`src/rtl/mux_seq_pkg.sv`:
```
// Shared types for the mux_seq block:
// FSM state encoding and mode constants.
package mux_seq_pkg;

  typedef enum logic [0:0] {
    IDLE = 1'b0,
    RUN  = 1'b1
  } state_e;

  localparam logic MODE_MANUAL = 1'b0;
  localparam logic MODE_AUTO   = 1'b1;

endpackage

```
`src/rtl/mux_n.sv`:
```
// Combinational N:1 channel selector.
// data_i: flattened channels, idx_i: channel index, data_o: selected channel.
module mux_n
  import mux_seq_pkg::*;
#(
  parameter  int WIDTH  = 4,
  parameter  int NUM_IN = 2,
  localparam int SEL_W  = $clog2(NUM_IN)
) (
  input  logic [NUM_IN*WIDTH-1:0] data_i,
  input  logic [SEL_W-1:0]        idx_i,
  output logic [WIDTH-1:0]        data_o
);

  // An index past the last channel yields zero.
  always_comb begin
    data_o = '0;
    for (int i = 0; i < NUM_IN; i++) begin
      if (idx_i == SEL_W'(i)) begin
        data_o = data_i[i*WIDTH +: WIDTH];
      end
    end
  end

endmodule

```
`src/rtl/mux_seq.sv`:
```
// Registered channel mux with manual select and auto-sequence modes.
// Ports: clk, reset_n, mux_in, mode, sel, start, hold -> mux_out,
// out_valid, cur_sel, busy, done.
module mux_seq
  import mux_seq_pkg::*;
#(
  parameter  int WIDTH  = 4,
  parameter  int NUM_IN = 2,
  localparam int SEL_W  = $clog2(NUM_IN)
) (
  input  logic                    clk,
  input  logic                    reset_n,
  input  logic [NUM_IN*WIDTH-1:0] mux_in,
  input  logic                    mode,
  input  logic [SEL_W-1:0]        sel,
  input  logic                    start,
  input  logic                    hold,
  output logic [WIDTH-1:0]        mux_out,
  output logic                    out_valid,
  output logic [SEL_W-1:0]        cur_sel,
  output logic                    busy,
  output logic                    done
);

  localparam logic [SEL_W:0]   NUM_W = (SEL_W+1)'(NUM_IN);
  localparam logic [SEL_W-1:0] LAST  = SEL_W'(NUM_IN - 1);

  state_e           state_q, state_d;
  logic [SEL_W-1:0] idx_q, idx_d;
  logic [WIDTH-1:0] out_q, out_d;
  logic [SEL_W-1:0] cur_q, cur_d;
  logic             valid_q, valid_d;
  logic             busy_q, busy_d;
  logic             done_q, done_d;
  logic             armed_q;

  logic [SEL_W-1:0] mux_idx;
  logic [WIDTH-1:0] mux_sel;
  logic             sel_ok;

  // RUN walks the internal index; IDLE follows the manual select.
  assign mux_idx = (state_q == RUN) ? idx_q : sel;
  assign sel_ok  = {1'b0, sel} < NUM_W;

  mux_n #(
    .WIDTH  (WIDTH),
    .NUM_IN (NUM_IN)
  ) u_mux (
    .data_i (mux_in),
    .idx_i  (mux_idx),
    .data_o (mux_sel)
  );

  always_comb begin
    state_d = state_q;
    idx_d   = idx_q;
    out_d   = out_q;
    cur_d   = cur_q;
    valid_d = 1'b0;
    busy_d  = busy_q;
    done_d  = 1'b0;
    unique case (1'b1)
      (state_q == IDLE): begin
        if (mode == MODE_MANUAL) begin
          if (sel_ok) begin
            out_d   = mux_sel;
            cur_d   = sel;
            valid_d = 1'b1;
          end
        end else if (start && armed_q) begin
          state_d = RUN;
          idx_d   = '0;
          busy_d  = 1'b1;
        end
      end
      (state_q == RUN): begin
        if (!hold) begin
          out_d   = mux_sel;
          cur_d   = idx_q;
          valid_d = 1'b1;
          if (idx_q == LAST) begin
            state_d = IDLE;
            busy_d  = 1'b0;
            done_d  = 1'b1;
          end else begin
            idx_d = idx_q + SEL_W'(1);
          end
        end
      end
      default: state_d = IDLE;
    endcase
  end

  // armed_q masks start on the edge that releases reset, so a start
  // pulse racing the reset release can never launch a sequence.
  always_ff @(posedge clk or negedge reset_n) begin
    if (!reset_n) begin
      state_q <= IDLE;
      idx_q   <= '0;
      out_q   <= '0;
      cur_q   <= '0;
      valid_q <= 1'b0;
      busy_q  <= 1'b0;
      done_q  <= 1'b0;
      armed_q <= 1'b0;
    end else begin
      state_q <= state_d;
      idx_q   <= idx_d;
      out_q   <= out_d;
      cur_q   <= cur_d;
      valid_q <= valid_d;
      busy_q  <= busy_d;
      done_q  <= done_d;
      armed_q <= 1'b1;
    end
  end

  assign mux_out   = out_q;
  assign out_valid = valid_q;
  assign cur_sel   = cur_q;
  assign busy      = busy_q;
  assign done      = done_q;

endmodule

```
`config.mk`:
```
export PLATFORM = asap7
export DESIGN_NAME = mux_seq
export DESIGN_NICKNAME = d
export VERILOG_FILES = /design/src/rtl/mux_seq_pkg.sv /design/src/rtl/mux_n.sv /design/src/rtl/mux_seq.sv
export SDC_FILE = /design/constraint.sdc
export NUM_CORES = 1
export LEC_CHECK = 0
export BUFFER_PORTS_ARGS = -buffer_cell BUFx2_ASAP7_75t_R
export CORE_AREA = 1 1 5.1 5.3
export CORNER = TC
export CTS_BUF_LIST = BUFx4_ASAP7_75t_R BUFx8_ASAP7_75t_R
export CTS_CLUSTER_SIZE = 24
export DETAILED_ROUTE_END_ITERATION = 8
export DIE_AREA = 0 0 6.1 6.3
export MAX_ROUTING_LAYER = M5
export PLACE_DENSITY = 0.75
export SETUP_SLACK_MARGIN = 50.0
export SLEW_MARGIN = 40
export SYNTH_ARGS = -nofsm -noshare
export SYNTH_HDL_FRONTEND = slang
export SYNTH_HIERARCHICAL = 1
export SYNTH_MINIMUM_KEEP_SIZE = 0
export SYNTH_SLANG_ARGS = --single-unit
```
`constraint.sdc`:
```
# times in ps, capacitances in fF
create_clock -name clk -period 258 [get_ports clk]
set_input_delay 51.6 -clock clk [delete_from_list [all_inputs] [get_ports clk]]
set_output_delay 51.6 -clock clk [all_outputs]
set_load 2 [all_outputs]
```
**Word-level counts from Yosys, hierarchy flattened**

Index checks and enable logic that the tools add are counted.

- Bits of input ports: 14
- Word-level logic and storage cells: 48
- Output and inout port bits: 8
- Flip-flop bits (word level): 11

- Add/subtract/negate cells: 1
- Muxes and demuxes: 29
- Reduce and logical (&&, ||, !) cells: 4
- Bitwise logic cells: 1
- Equality and inequality tests: 5

Operator list:

| cell | count |
|---|---|
| $mux W1 | 20 |
| $mux W4 | 3 |
| $pmux W1 S2 | 5 |
| $pmux W4 S2 | 1 |
| $ne A2 B2 Y1 const B | 3 |
| $ne A2 B1 Y1 const B | 2 |
| $reduce_and A4 Y1 | 1 |
| $reduce_and A3 Y1 | 1 |
| $reduce_and A2 Y1 | 1 |
| $add A1 B1 Y1 const B | 1 |
| $logic_and A1 B1 Y1 | 1 |
| $not A1 Y1 | 1 |

**Depth between registers and ports, before layout**

Gate-level depths: netlist of run 1.

- Word-level depth: 4
- Depth in mapped cells: 7
- Depth with buffers taken out: 7

**Hierarchy**

Netlist of run 1, hierarchy kept.

Modules (own cells, without submodules):

| module | area an instance (um^2) | times used | sequential area each (um^2) | cells each |
|---|---|---|---|---|
| mux_seq | 6.707 | 1 | 4.170 | 45 |
| mux_n | 0.802 | 1 | 0.000 | 9 |

**Worst setup path after synthesis of run 1**

OpenSTA, ideal clock, no wires.

- Path type: reg-to-reg
- Start: register state_q
- End: register out_q[1], in the netlist mux_out[1]
- Slack: 34.0 ps
- Setup time: 18.8 ps
- Stages on the path, launching flop included: 8
- Arrival: 205.1 ps
- Path buffers: 0
- Cell sequence: DFFASRHQNx1 -> INVx1 -> NAND2x1 -> OA21x2 -> AND2x2 -> AO21x2 -> OR2x2 -> OA21x2

- Cells in the longest elaborated chain, start to end: 4

RTL lines:

| what | RTL line | source |
|---|---|---|
| start: declaration | mux_seq.sv:28 | `state_e state_q, state_d;` |
| start signal: assignment | mux_seq.sv:107 | `state_q <= state_d;` |
| $mux W1 (*) | mux_seq.sv:42 | `assign mux_idx = (state_q == RUN) ? idx_q : sel;` |
| $mux W4 (*) | mux_n.sv:19 | `if (idx_i == SEL_W'(i)) begin` |
| via mux_sel[1] | mux_seq.sv:38 | `logic [WIDTH-1:0] mux_sel;` |
| $mux W4 (on tied branches) | mux_seq.sv:77, mux_seq.sv:64 |  |
| $pmux W4 S2 (*) | mux_seq.sv:62 | `unique case (1'b1)` |
| end signal: assignment | mux_seq.sv:109 | `out_q <= out_d;` |
| end: declaration | mux_seq.sv:30 | `logic [WIDTH-1:0] out_q, out_d;` |

The timed path passes the listed nets; every way through them passes the cells marked *. The select of a mux whose other input is x is not followed.
A chain may end at the register's enable or synchronous reset.

**Final worst setup path of run 1**

Ends and elaborated chain as after synthesis.

==> results of run 1 <==
state kept, by name (all words and copies together), names as in the netlist:
| signal | cells |
|---|---|
| out_valid | 1 |
| mux_out | 4 |
| state_q | 1 |
| armed_q | 1 |
| done | 1 |
| idx_q | 1 |
| cur_sel | 1 |
| busy | 1 |
worst max-delay path, delay by kind of cell, from the launching register on:
| family | cells | cell delay [ps] |
|---|---|---|
| compound gates | 3 | 66 |
| simple gates | 3 | 53 |
| flops | 1 | 64 |
| buf+inv | 1 | 16 |
metrics by stage:
step | hold slack (ps) | area, µm² | utilization (%) | instances
6_report | 1.72 | 11.0 | 67.2 | 122
5_1_grt | 2.06 | 11.0 | 67.2 | 122
4_1_cts | 2.49 | 11.0 | 67.0 | 122
3_5_place_dp | 55.7 | 10.4 | 63.5 | 116
3_3_place_gp | 55.4 | 10.4 | 63.5 | 116
2_1_floorplan | 30.4 | 8.00 | - | 65
repair_timing:
item,CTS,global route
gates resized for setup,0,2
endpoints found under the setup margin,2,4
hold buffers,0,0
pin swaps,0,0
setup buffers,2,0
Yosys cell counts:
cell type | instances | area (µm²)
INVx1 | 12 | 0.525
DFFASRHQNx1 | 11 | 4.17
AND2x2 | 9 | 0.787
AO21x1 | 5 | 0.437
AO21x2 | 5 | 0.510
OA21x2 | 5 | 0.510
AND3x1 | 1 | 0.0875
INVx2 | 1 | 0.0583
NAND2x1 | 1 | 0.0875
OAI21x1 | 1 | 0.117
OR2x2 | 1 | 0.0875
OR3x1 | 1 | 0.0875
TIEHIx1 | 1 | 0.0437
logic make-up after synthesis:
kind of cell,count (synthesis),share of synthesized area [%]
AOI/OAI and AO/OA,16,21.0
buffers and inverters,13,7.77
DFF,11,55.5
other,1,0.583
and+or+nand+nor,13,15.1
path summary, 6_finish.rpt:
kind	slack, ps	start	cells after the start	endpoint
worst max-delay path	42	state_q	7	mux_out[1]
worst min-delay path	2	reset_n	1	idx_q
worst max register to register	42	state_q	7	mux_out[1]
worst min register to register	72	mux_out[1]	2	mux_out[1]
max in group asynchronous	241	reset_n	1	cur_sel
min in group clk	31	hold	3	idx_q
metal layers:
layer / vias to the layer above / GRT usage [%] / routed length [µm]
M5: 0 / 3.26 / 13
M7: - / - / 0
M4: 18 / 1.83 / 12
M1: 229 / - / -
M2: 276 / 8.48 / 42
M6: 0 / - / 0
M3: 34 / 9.19 / 64
power by group:
| part | switching, W | leakage, nW | internal (W) |
|---|---|---|---|
| Combinational | 0.0000587 | 4.82 | 0.0000672 |
| Clock | 0.0000171 | 0.477 | 0.0000276 |
| Sequential | 0.00000758 | 1.92 | 0.0000780 |
| Total | 0.0000833 | 7.22 | 0.000173 |
area by class of cell:
type,count,share of cell area [%]
Inverter,13,5.69
Tap cell,30,7.94
Timing Repair Buffer,23,15.5
Sequential cell,11,37.8
Tie cell,12,4.76
Clock buffer,4,3.70
Multi-Input combinational cell,29,24.6
==> out/results.txt, run 1 <==
The logs give 22 for the number of ports placed on the die boundary and 0 for the number of pins exceeding their max-slew limit in the final report. For this run, design rule violations remaining after detail routing come to 0. In this design, the critical path's most frequently occurring cell is OA21x2. For the number of routed nets with antenna violations, the log shows 0. After floorplanning, the core was divided into 15 placement rows. At the later pin of the worst-skew pair, clock insertion delay measures 48 ps. Of all nets on the critical path, the largest fanout is 6. Clock-pin slew was measured on the worst setup and hold paths at 17 ps.

For the first-pass GRT wire length, the log shows 224 µm. The tools report the required time reported for the critical path endpoint as 290 ps. The congestion estimate from routability-driven global placement came to 0.526. The total global-route track usage came out at 6.04%.

In this run the standard cell core region covers 16.4 µm². The maximum VDD drop was 5.51 mV; the maximum buffer depth of the clock tree was 2. At the pin with the least slew margin, the transition time is 48.7 ps. Die outline area: 38.4 µm².

The run gives 0 as the number of max-capacitance violations reported. Of the cells placed in the final design, the portion with a size suffix greater than 1 is 54.3%. The worst setup path is launched from a register.

Initial detailed-routing violation count: 4. The mapped netlist covers 7.51 µm². The Yosys step of the flow raised 33 warnings. In the finished design, the share of the clock period the worst path needs comes to 83.6%. The HPWL after detailed placement is 106 µm.

A synthesized cell averages 0.139 µm². The via count of the first global-routing pass is 583. The filler cell count in the final layout was 97. The number of nets at the end of the flow came out at 107. Summed over all cells, the static leakage comes to 7.22 nW.

In this run the clock root is driven by a BUFx4. The run gives 34.4 ps as the worst setup slack before clock tree synthesis. The maximum cell stage delay along the critical path was 64 ps.

The critical path's slowest cell was DFFASRHQNx1. On the final layout, the worst clock skew is 2.10 ps. Entering global routing, the biggest net connects 12 pins. Derived from the worst setup path, the maximum achievable clock frequency is 4640 MHz. Synthesis produced a netlist whose cell count is 54. In this run the tightest slew margin relative to its limit is 84.8%.

The ratio of total power to cell area came out at 23200 nW/µm². The logs give 55.5% for the share of synthesized area occupied by flip-flops and latches and 45.8% for the initial core utilization. Traced cell by cell, the critical path runs through INVx2 > NAND2x1 > OA21x2 > AND2x2 > AO21x2 > OR2x2 > OA21x2.

The worst setup path is of the reg -> reg kind. The total CTS buffers is 3, and the sequential cell area is 4.17 µm². Leaving out fill and tap cells, the most frequent cells in the layout are BUFx2 (21), TIEHIx1 (12), DFFASRHQNx1 (11). For this design, the sink count on the clock tree is 11.

The final routed wire length divided by cell count works out to 1.08 µm. The width of the die works out to 6.10 µm. The final critical-path required period was 216 ps; the number of failing setup endpoints in the final timing report was 0. Setup repair after global routing could not meet its margin everywhere.

The smallest setup slack after layout was 42.4 ps; the multi-input logic area was 2.71 µm². The final layout contains routed wiring with a total length of 132 µm. The first detailed-routing pass ran for 2 iterations.

The run finished with clean final reports. For this run the aggregate overflow at the end of global routing stands at 0. Total of flip-flops plus latches after synthesis: 11. Leaving out fill and tap cells, the most frequent cell in the layout is BUFx2. The run gives 1 as the deepest level of the CTS H-tree. The count of buffers added on input and output ports is 21. The post-synthesis to final-layout area growth came out at 46.8%.

TritonCTS built the clock tree. In this run, distinct cell masters in the synthesized netlist total 13. The run gives 0 as the number of failing hold endpoints at the final stage. Data arrives at the worst endpoint at 247 ps. For the power consumption, the log shows 0.000256 W. The worst setup path is captured at a register.

After routing, the total negative slack on setup checks comes to 0 ps. The vertical die dimension was 6.30 µm; the detail-routed via count per cell was 4.57. The path type of the worst min-delay path is in -> async. The number of antenna diodes in the final layout is 0.

The count of vias placed by the detailed router was 557.
No activity file was read; power rests on OpenSTA's default activity.
==> run 2: changes to the inputs <==
--- a/config.mk
+++ b/config.mk
@@ -5,15 +5,16 @@
 export SDC_FILE = /design/constraint.sdc
 export NUM_CORES = 1
 export LEC_CHECK = 0
+export ABC_AREA = 1
 export BUFFER_PORTS_ARGS = -buffer_cell BUFx2_ASAP7_75t_R
-export CORE_AREA = 1 1 5.1 5.3
+export CORE_MARGIN = 1
+export CORE_UTILIZATION = 48
 export CORNER = TC
 export CTS_BUF_LIST = BUFx4_ASAP7_75t_R BUFx8_ASAP7_75t_R
 export CTS_CLUSTER_SIZE = 24
 export DETAILED_ROUTE_END_ITERATION = 8
-export DIE_AREA = 0 0 6.1 6.3
 export MAX_ROUTING_LAYER = M5
-export PLACE_DENSITY = 0.75
+export PLACE_DENSITY = 0.79
 export SETUP_SLACK_MARGIN = 50.0
 export SLEW_MARGIN = 40
 export SYNTH_ARGS = -nofsm -noshare
==> constraint.sdc (replaced) <==
# times in ps, capacitances in fF
create_clock -name clk -period 190 [get_ports clk]
set_input_delay 38 -clock clk [delete_from_list [all_inputs] [get_ports clk]]
set_output_delay 38 -clock clk [all_outputs]
set_load 2 [all_outputs]
==> run 2 against run 1 <==
Against the previous run:
- the run now ends with negative setup slack unresolved
- sequential share of layout area is 12 points lower
- worst setup slack worse by 73 ps
- final area grew 45%
- power is 89% higher
- critical path type unchanged
- worst hold slack improved by 2.9 ps
- largest power group unchanged
- wire length increased by 51%
- synthesized area is 23% higher
- global-route usage up 2.4 points
- register-to-register slack worse by 73 ps
- critical path depth increased by 1
==> out/results.txt, run 2 <==
The via count of the first global-routing pass is 713 (+22%). The residual overflow from global routing is 0 (unchanged). The sequential fraction of design power came out at 24.9% (-8.5 points). Antenna diode count: 0 (unchanged). The biggest area consumer among synthesized cells is DFFASRHQNx1. Synthesized area per cell: 0.142 µm² (+2.3%).

The run gives -178 ps (-178 ps) as the total negative slack for setup checks. The layout cell share with drive strength beyond 1 works out to 61.9% (+7.6 points). The worst clock skew is 1.43 ps (-0.671 ps). Number of standard cells in the final layout excluding fillers: 156 (+28%).

TritonCTS built the clock tree. The clock latency at the later pin of the worst-skew pair is 48 ps (about the same), and the die outline area is 40.8 µm² (+6.2%). The tools report the fraction of the core area covered by cells at the end of the flow as 91.6% (+24 points). The tightest slew margin relative to the limit was 84.4% (-0.42 points).

STA classifies the critical path startpoint as a register. The critical path is of the reg -> reg type. The part of the cycle the worst path needs was 116% (+33 points).

The tools report the number of failing setup endpoints in the final timing report as 10 (+10). For the final-layout worst hold slack, the log shows 4.62 ps (+2.90 ps). The tightest min-delay check is of the in -> async type.

The number of max-capacitance violations reported was 0 (unchanged); the cell-internal power was 0.000302 W (+75%). The tools report the fmax as 4520 MHz (-2.5%). The initial detailed-routing violation count is 2 (-2), and the deepest level of the CTS H-tree is 1 (unchanged). The maximum number of pins on one net before global-route repair was 12 (unchanged). The logs give 134 µm (+27%) for the detailed placement HPWL and 17.5 µm² (+6.7%) for the area of the core region. The proportion of power drawn by the clock network came out at 12.5% (-5.0 points).

The cell area after technology mapping is 9.24 µm² (+23%). The final critical-path required period works out to 221 ps (+5.47 ps). The run gives 15 (unchanged) as the floorplan row count. Count of vias placed by the detailed router: 747 (+34%). For the number of ports placed on the die boundary, the log shows 22 (unchanged). The final routed wirelength across all metal layers is 199 µm (+51%).

The residual DRC count came out at 0 (unchanged). First-pass GRT wire length: 323 µm (+44%). The final reports fail on negative setup slack.

The final routed wire length divided by cell count is 1.28 µm (+18%). The clock net sink count is 11 (unchanged). The maximum fanout encountered on the critical timing path was 4 (-2); the number of pins exceeding their max-slew limit in the final report was 0 (unchanged).

The vertical die dimension was 6.39 µm (+1.4%). The async set-or-reset flop fraction in the synthesized netlist is 100% (unchanged). The switching component of the power was 0.000183 W (+120%).

For the placer's final routability congestion estimate, the log shows 0.511 (-2.7%). The commonest cells after synthesis are NAND2x1 (14), INVx1 (12), DFFASRHQNx1 (11). Detail-routed via count per cell: 4.79 (+4.9%). The tools report the maximum VDD drop as 10.7 mV (+95%).

The run finished, with violations left. The detailed-router iteration count before antenna repair is 2 (unchanged), and the total global-route track usage is 8.42% (+2.4 points). Arrival time at the worst endpoint: 253 ps (+5 ps). The run gives 65 (+20%) as the gate count of the mapped netlist. The share of synthesized area occupied by flip-flops and latches is 45.1% (-10 points), and the warning count from the yosys run is 33 (unchanged). Smallest setup slack after layout: -31.1 ps (-73.5 ps). The total of flip-flops plus latches after synthesis is 11 (unchanged). The clock tree root buffer cell was BUFx4. Slew at the pin closest to its max-slew limit: 50.0 ps (+1.36 ps). Setup repair after global routing could not meet its margin everywhere. The width of the die came out at 6.39 µm (+4.7%).

In the synthesized netlist the dominant register cell turns out to be DFFASRHQNx1. The area fraction of the dominant cell type after synthesis is 45.1% (-10 points). The logs give 2 (unchanged) for the maximum buffer depth of the clock tree and 62.6% (+14 points) for the combinational cell fraction of total power. By area the synthesized netlist is led by DFFASRHQNx1 (45%), NAND2x1 (13%), NOR2x2 (9.5%), AOI21x1 (7.6%), INVx1 (5.7%). The logs give 0 (unchanged) for the number of failing hold endpoints at the final stage and 14 (+1) for the number of different library cells in the post-synthesis netlist.

Relative to the synthesized area, the layout overhead comes to 73.3%. The register clock-pin slew on the reported worst setup and hold paths is 15 ps (about the same). Switching part of the total power: 37.7% (+5.1 points). Most common library cell in the layout ignoring fill and taps: BUFx3. The library cell with the highest instance count after synthesis is NAND2x1. The initial core utilization is 52.8% (+7.1 points).

The run gives 12.3 nW (+70%) as the static leakage. The number of nets at the end of the flow is 141 (+32%), and the quantity of I/O buffers inserted on ports is 21 (unchanged). The ratio of total power to cell area is 30300 nW/µm² (+30%). The total instance count after detailed placement is 137 (+18%), and the required time reported for the critical path endpoint is 221 ps (-68 ps). Number of routed nets with antenna violations: 0 (unchanged). Nature of the critical path endpoint: a register. The number of flip-flops under the largest register name came out at 4 (unchanged).

The total CTS buffers came out at 3 (unchanged). The library cells used most frequently in the layout, excluding fill and tap cells, are BUFx3 (24), BUFx2 (14), TIEHIx1 (12).
## run 2: changes by cell type after synthesis, moves of 4 or more
| cell | before | now |
|---|---|---|
| AO21x1 | 5 | 1 |
| NAND2x1 | 1 | 14 |
| AOI21x1 | 0 | 6 |
| OA21x2 | 5 | 0 |
| NOR2x2 | 0 | 6 |
| AND2x2 | 9 | 3 |
| AO21x2 | 5 | 0 |
## run 2: metal layers
metal  vias up  GRT usage [%]  wire length (µm)
M7           -              -                 0
M6           0              -                 0
M5           0           2.92                11
M4          18           3.06                18
M3          44           13.5               106
M2         386           12.1                62
M1         299              -                 -
## run 2: final timing paths
path | startpoint | end | slack (ps) | cells past startpoint
min reg2reg | mux_out[1] | mux_out[1] | 71 | 2
min | reset_n | busy | 5 | 2
max reg2reg | state_q | mux_out[3] | -31 | 8
max | state_q | mux_out[3] | -31 | 8
max in group asynchronous | reset_n | idx_q | 171 | 2
min in group clk | hold | state_q | 15 | 3
## run 2: metrics by stage
stage          instance area [µm²]  total power (W)  setup slack (ps)
2_1_floorplan                 9.77         0.000256             -61.3
3_3_place_gp                  12.9         0.000319             -33.5
3_5_place_dp                  12.9         0.000322             -38.1
4_1_cts                       15.1         0.000451             -27.6
5_1_grt                       16.0         0.000503             -36.8
6_report                      16.0         0.000485             -31.1
## run 2: logic make-up after synthesis
| kind of cell | after synthesis | share of synthesized area [%] |
|---|---|---|
| other | 1 | 0.473 |
| AOI/OAI and AO/OA | 10 | 12.3 |
| and+or+nand+nor | 28 | 31.7 |
| DFF | 11 | 45.1 |
| buffers and inverters | 15 | 10.4 |
## run 2: timing repair
item	4_1_cts	5_1_grt
hold buffers	1	0
setup buffers	10	3
hold endpoints to repair	11	0
pin swaps	9	10
cloned	1	0
setup endpoints to repair	18	18
gates resized for setup	20	11
## run 2: power by group through the flow
stage                      Clock, W  Sequential, W  Combinational, W
after detailed placement          0       0.000123          0.000199
after floorplan                   0       0.000127          0.000129
after CTS                 0.0000614       0.000121          0.000269
final                     0.0000605       0.000121          0.000304
after global routing      0.0000637       0.000123          0.000316
after global placement            0       0.000122          0.000197
## run 2: critical path, cell delays in order, from the launching register on
cell and delay (ps):
DFFASRHQNx1 68, BUFx6f 28, AOI21x1 17, INVx2 19, INVx4 17, NAND2x1 12, NAND2x1 13, NOR2x1 14
AOI21x1 15
## run 2: layout make-up
| class | count | area [µm²] |
|---|---|---|
| Tie cell | 12 | 0.525 |
| Tap cell | 30 | 0.875 |
| Fill cell | 54 | 1.47 |
| Sequential cell | 11 | 4.17 |
| Timing Repair Buffer | 46 | 4.29 |
| Clock buffer | 4 | 0.408 |
| Multi-Input combinational cell | 39 | 4.99 |
| Inverter | 14 | 0.773 |
==> run 3: changes to the inputs <==
--- a/config.mk
+++ b/config.mk
@@ -14,11 +14,9 @@
 export CTS_CLUSTER_SIZE = 24
 export DETAILED_ROUTE_END_ITERATION = 8
 export MAX_ROUTING_LAYER = M5
-export PLACE_DENSITY = 0.79
-export SETUP_SLACK_MARGIN = 50.0
-export SLEW_MARGIN = 40
+export PLACE_DENSITY = 0.78
+export SETUP_SLACK_MARGIN = 10.0
+export SLEW_MARGIN = 5
 export SYNTH_ARGS = -nofsm -noshare
 export SYNTH_HDL_FRONTEND = slang
-export SYNTH_HIERARCHICAL = 1
-export SYNTH_MINIMUM_KEEP_SIZE = 0
 export SYNTH_SLANG_ARGS = --single-unit
==> run 3 against run 2 <==
Against the previous run:
- the run now ends clean
- wire length shrank 16%
- die area grew 2.5%
- synthesized cell count grew 1.5%
- clock power shrank 2%
- clock skew grew 0.11 ps
- count of clock-buffer cells in the layout is the same
- global-route usage shrank 1.9 points
- final area shrank 11%
- worst setup slack gained 37 ps
- fmax grew 20%
- power shrank 15%
- critical path type unchanged
- critical endpoint is now cur_sel
==> out/results.txt, run 3 <==
The run finished with clean final reports. The run gives 0 (unchanged) as the number of pins exceeding their max-slew limit in the final report. The tools report the final-layout worst hold slack as 4.89 ps (+0.267 ps). For the via count of the first global-routing pass, the log shows 681 (-4.5%).

Wire length on M2: 60 µm (-3.2%). The cell count of the worst reg-to-reg path is 5 (-3). The warning count from the yosys run came out at 1 (-97%). The setup path with the least slack is of type reg -> reg. Number of failing setup endpoints in the final timing report: 0 (-10). The startpoint identified for the worst register-to-register timing path is state_q. Leaving out fill and tap cells, the most frequent cell in the layout is BUFx3.

The first-pass GRT wire length came out at 267 µm (-17%). The tools report the startpoint type of the worst setup path as a register. The run gives 66 (+1.5%) as the gate count of the mapped netlist. The routed length on M4 is 8 µm (-56%), and the post-synthesis to final-layout area growth is 48.4%.

The path class of the tightest hold or removal check is in -> async. The detail-routed via count per cell was 4.74 (-1.0%). Sorting the synthesized cells by area gives the leading types as DFFASRHQNx1 (44%), OAI21x1 (18%), NOR3x1 (8.4%), NOR2x2 (7.6%), INVx1 (6.8%). The die outline area is 41.8 µm² (+2.5%), and the vertical die dimension is 6.47 µm (+1.2%).

Ratio of total power to cell area: 29100 nW/µm² (-3.8%). The logs give 0 (unchanged) for the number of routed nets with antenna violations and 3 (unchanged) for the total CTS buffers. Maximum VDD drop: 10.3 mV (-3.5%).

The share of synthesized area occupied by flip-flops and latches was 43.5% (-1.6 points). The area fraction of the dominant cell type after synthesis was 43.5% (-1.6 points). The maximum number of pins on one net before global-route repair is 12 (unchanged), and the deepest level of the CTS H-tree is 1 (unchanged).

The area of the core region is 19.1 µm² (+9.3%). Width of the die: 6.47 µm (+1.2%). Number of failing hold endpoints at the final stage: 0 (unchanged). The quantity of I/O buffers inserted on ports works out to 21 (unchanged). The tree is rooted in a BUFx4. The total of flip-flops plus latches after synthesis came out at 11 (unchanged).

The synthesized area per cell was 0.145 µm² (+2.1%). The commonest cells after synthesis are INVx1 (15), OAI21x1 (15), DFFASRHQNx1 (11). The fmax came out at 5430 MHz (+20%).

The logs give 220 ps (-2 ps) for the required time reported for the critical path endpoint and 0 ps (+178 ps) for the total negative slack for setup checks. The arithmetic-cell share of the synthesized area counting full adders, half adders and majority gates was 0% (unchanged); the placer's final routability congestion estimate was 0.522 (+2.1%). The number of different library cells in the post-synthesis netlist was 13 (-1).

The arrival time at the worst endpoint is 214 ps (-39 ps), and the register clock-pin slew on the reported worst setup and hold paths is 15 ps (about the same). Share of the synthesized area in compound gates (AO/OA/AOI/OAI): 19.5% (+7.2 points). The number of flip-flops under the largest register name is 4 (unchanged), and the initial core utilization is 50.1% (-2.8 points). The tools report the number of ports placed on the die boundary as 22 (unchanged). Part of the cycle the worst path needs: 96.9% (-19 points). The maximum fanout encountered on the critical timing path was 7 (+3); the floorplan row count was 16 (+1). Most instantiated flip-flop cell in the synthesis netlist: DFFASRHQNx1. The tools report the residual DRC count as 0 (unchanged).

The total global-route track usage was 6.56% (-1.9 points). The logs give 129 (-8.5%) for the number of nets at the end of the flow and 0 (unchanged) for the number of max-capacitance violations reported. The tools report the detailed placement HPWL as 126 µm (-6.1%).

The worst setup path is captured at a register. The slew at the pin closest to its max-slew limit is 61.8 ps (+11.7 ps), and the basic-gate share of the synthesized area counting and, or, nand and nor cells is 25.7% (-6.0 points). The async set-or-reset flop fraction in the synthesized netlist was 100% (unchanged); the antenna diode count was 0 (unchanged).

The initial detailed-routing violation count is 1 (-1), and the layout cell share with drive strength beyond 1 is 43.9% (-18 points). The run gives 6 ps (+37 ps) as the worst reg-to-reg setup slack. The clock latency at the later pin of the worst-skew pair is 47 ps (about the same), and the residual overflow from global routing is 0 (unchanged). The largest total area in the synthesized netlist belongs to DFFASRHQNx1. The tools report the detailed-router iteration count before antenna repair as 2 (unchanged).

Clock net sink count: 11 (unchanged). Setup repair after global routing could not meet its margin everywhere. Static leakage: 9.48 nW (-23%). Total length of routed M3 wires: 86 µm (-19%). Final routed wire length divided by cell count: 1.15 µm (-9.8%). The endpoint identified for the worst register-to-register timing path is cur_sel. The maximum buffer depth of the clock tree came out at 2 (unchanged). The cell area after technology mapping was 9.58 µm² (+3.6%); the final routed wirelength across all metal layers was 168 µm (-16%).

The tools report the worst clock skew as 1.55 ps (+0.114 ps). The final critical-path required period was 184 ps (-36.9 ps); the tightest slew margin relative to the limit was 80.7% (-3.7 points). The dominant combinational cell family by area after synthesis is simple AND/OR/NAND/NOR gates.

In the layout the commonest cells are BUFx3 (17), BUFx2 (16), OAI21x1 (15). TritonCTS built the clock tree. The filler cell count in the final layout is 109 (+100%), and the count of vias placed by the detailed router is 692 (-7.4%). The xor and xnor area share after synthesis came out at 0% (unchanged).
[run 3: kinds of logic (layout without fill, tap and decap cells)]
group                  after synthesis  after routing
and+or+nand+nor                     20             21
AOI/OAI and AO/OA                   16             16
DFF                                 11             11
other                                1             12
buffers and inverters               18             54
[run 3: worst max-delay path by stage]
stage | startpoint | end | slack [ps] | cells after the start
after floorplan | state_q | mux_out[0] | 8 | 6
after global routing | busy | busy | 3 | 2
after CTS | busy | busy | 4 | 2
final | state_q | cur_sel | 6 | 5
after global placement | state_q | mux_out[3] | 8 | 4
after detailed placement | state_q | busy | 6 | 5
[run 3: metal layers]
layer	GRT usage, %	part of all wire [%]
M3	9.95	51
M5	3.48	7.7
M4	1.40	4.8
M7	-	0
M6	-	0
M2	10.0	36
[run 3: final cells by class]
class                           count  area (µm²)  area share, %
Tie cell                           12       0.525           3.69
Tap cell                           32       0.933           6.56
Timing Repair Buffer               35        2.95           20.7
Clock buffer                        4       0.408           2.87
Sequential cell                    11        4.17           29.3
Inverter                           15       0.700           4.92
Multi-Input combinational cell     37        4.53           31.9
[run 3: where the power goes]
group | leakage (nW) | switching, W | internal (W)
clock | 0.477 | 0.0000219 | 0.0000375
sequential | 1.94 | 0.0000163 | 0.000104
combinational | 7.07 | 0.000121 | 0.000114
[run 3: critical path, stage by stage (launching register included)]
cell	delay [ps]
DFFASRHQNx1	58
BUFx6f	26
AND2x4	23
NOR2x2	22
BUFx3	26
AOI21x1	10
[run 3: repair_timing]
item / in CTS / in global routing
pin swaps: 0 / 8
gates cloned: 0 / 1
hold buffers: 1 / 0
endpoints found under the setup margin: 6 / 12
resized for setup: 3 / 8
endpoints found under the hold margin: 11 / 0
setup buffers: 4 / 5
[run 3: stage by stage]
step	instance area, µm²	std cells	power (W)	util [%]	worst slack, ps
after global placement	12.6	131	0.000296	65.9	8.19
after CTS	13.5	140	0.000378	70.5	3.69
after detailed placement	12.6	131	0.000297	65.9	6.39
after floorplan	10.2	77	0.000259	-	7.66
final	14.2	146	0.000414	74.3	5.80
after global routing	14.2	146	0.000431	74.3	3.42
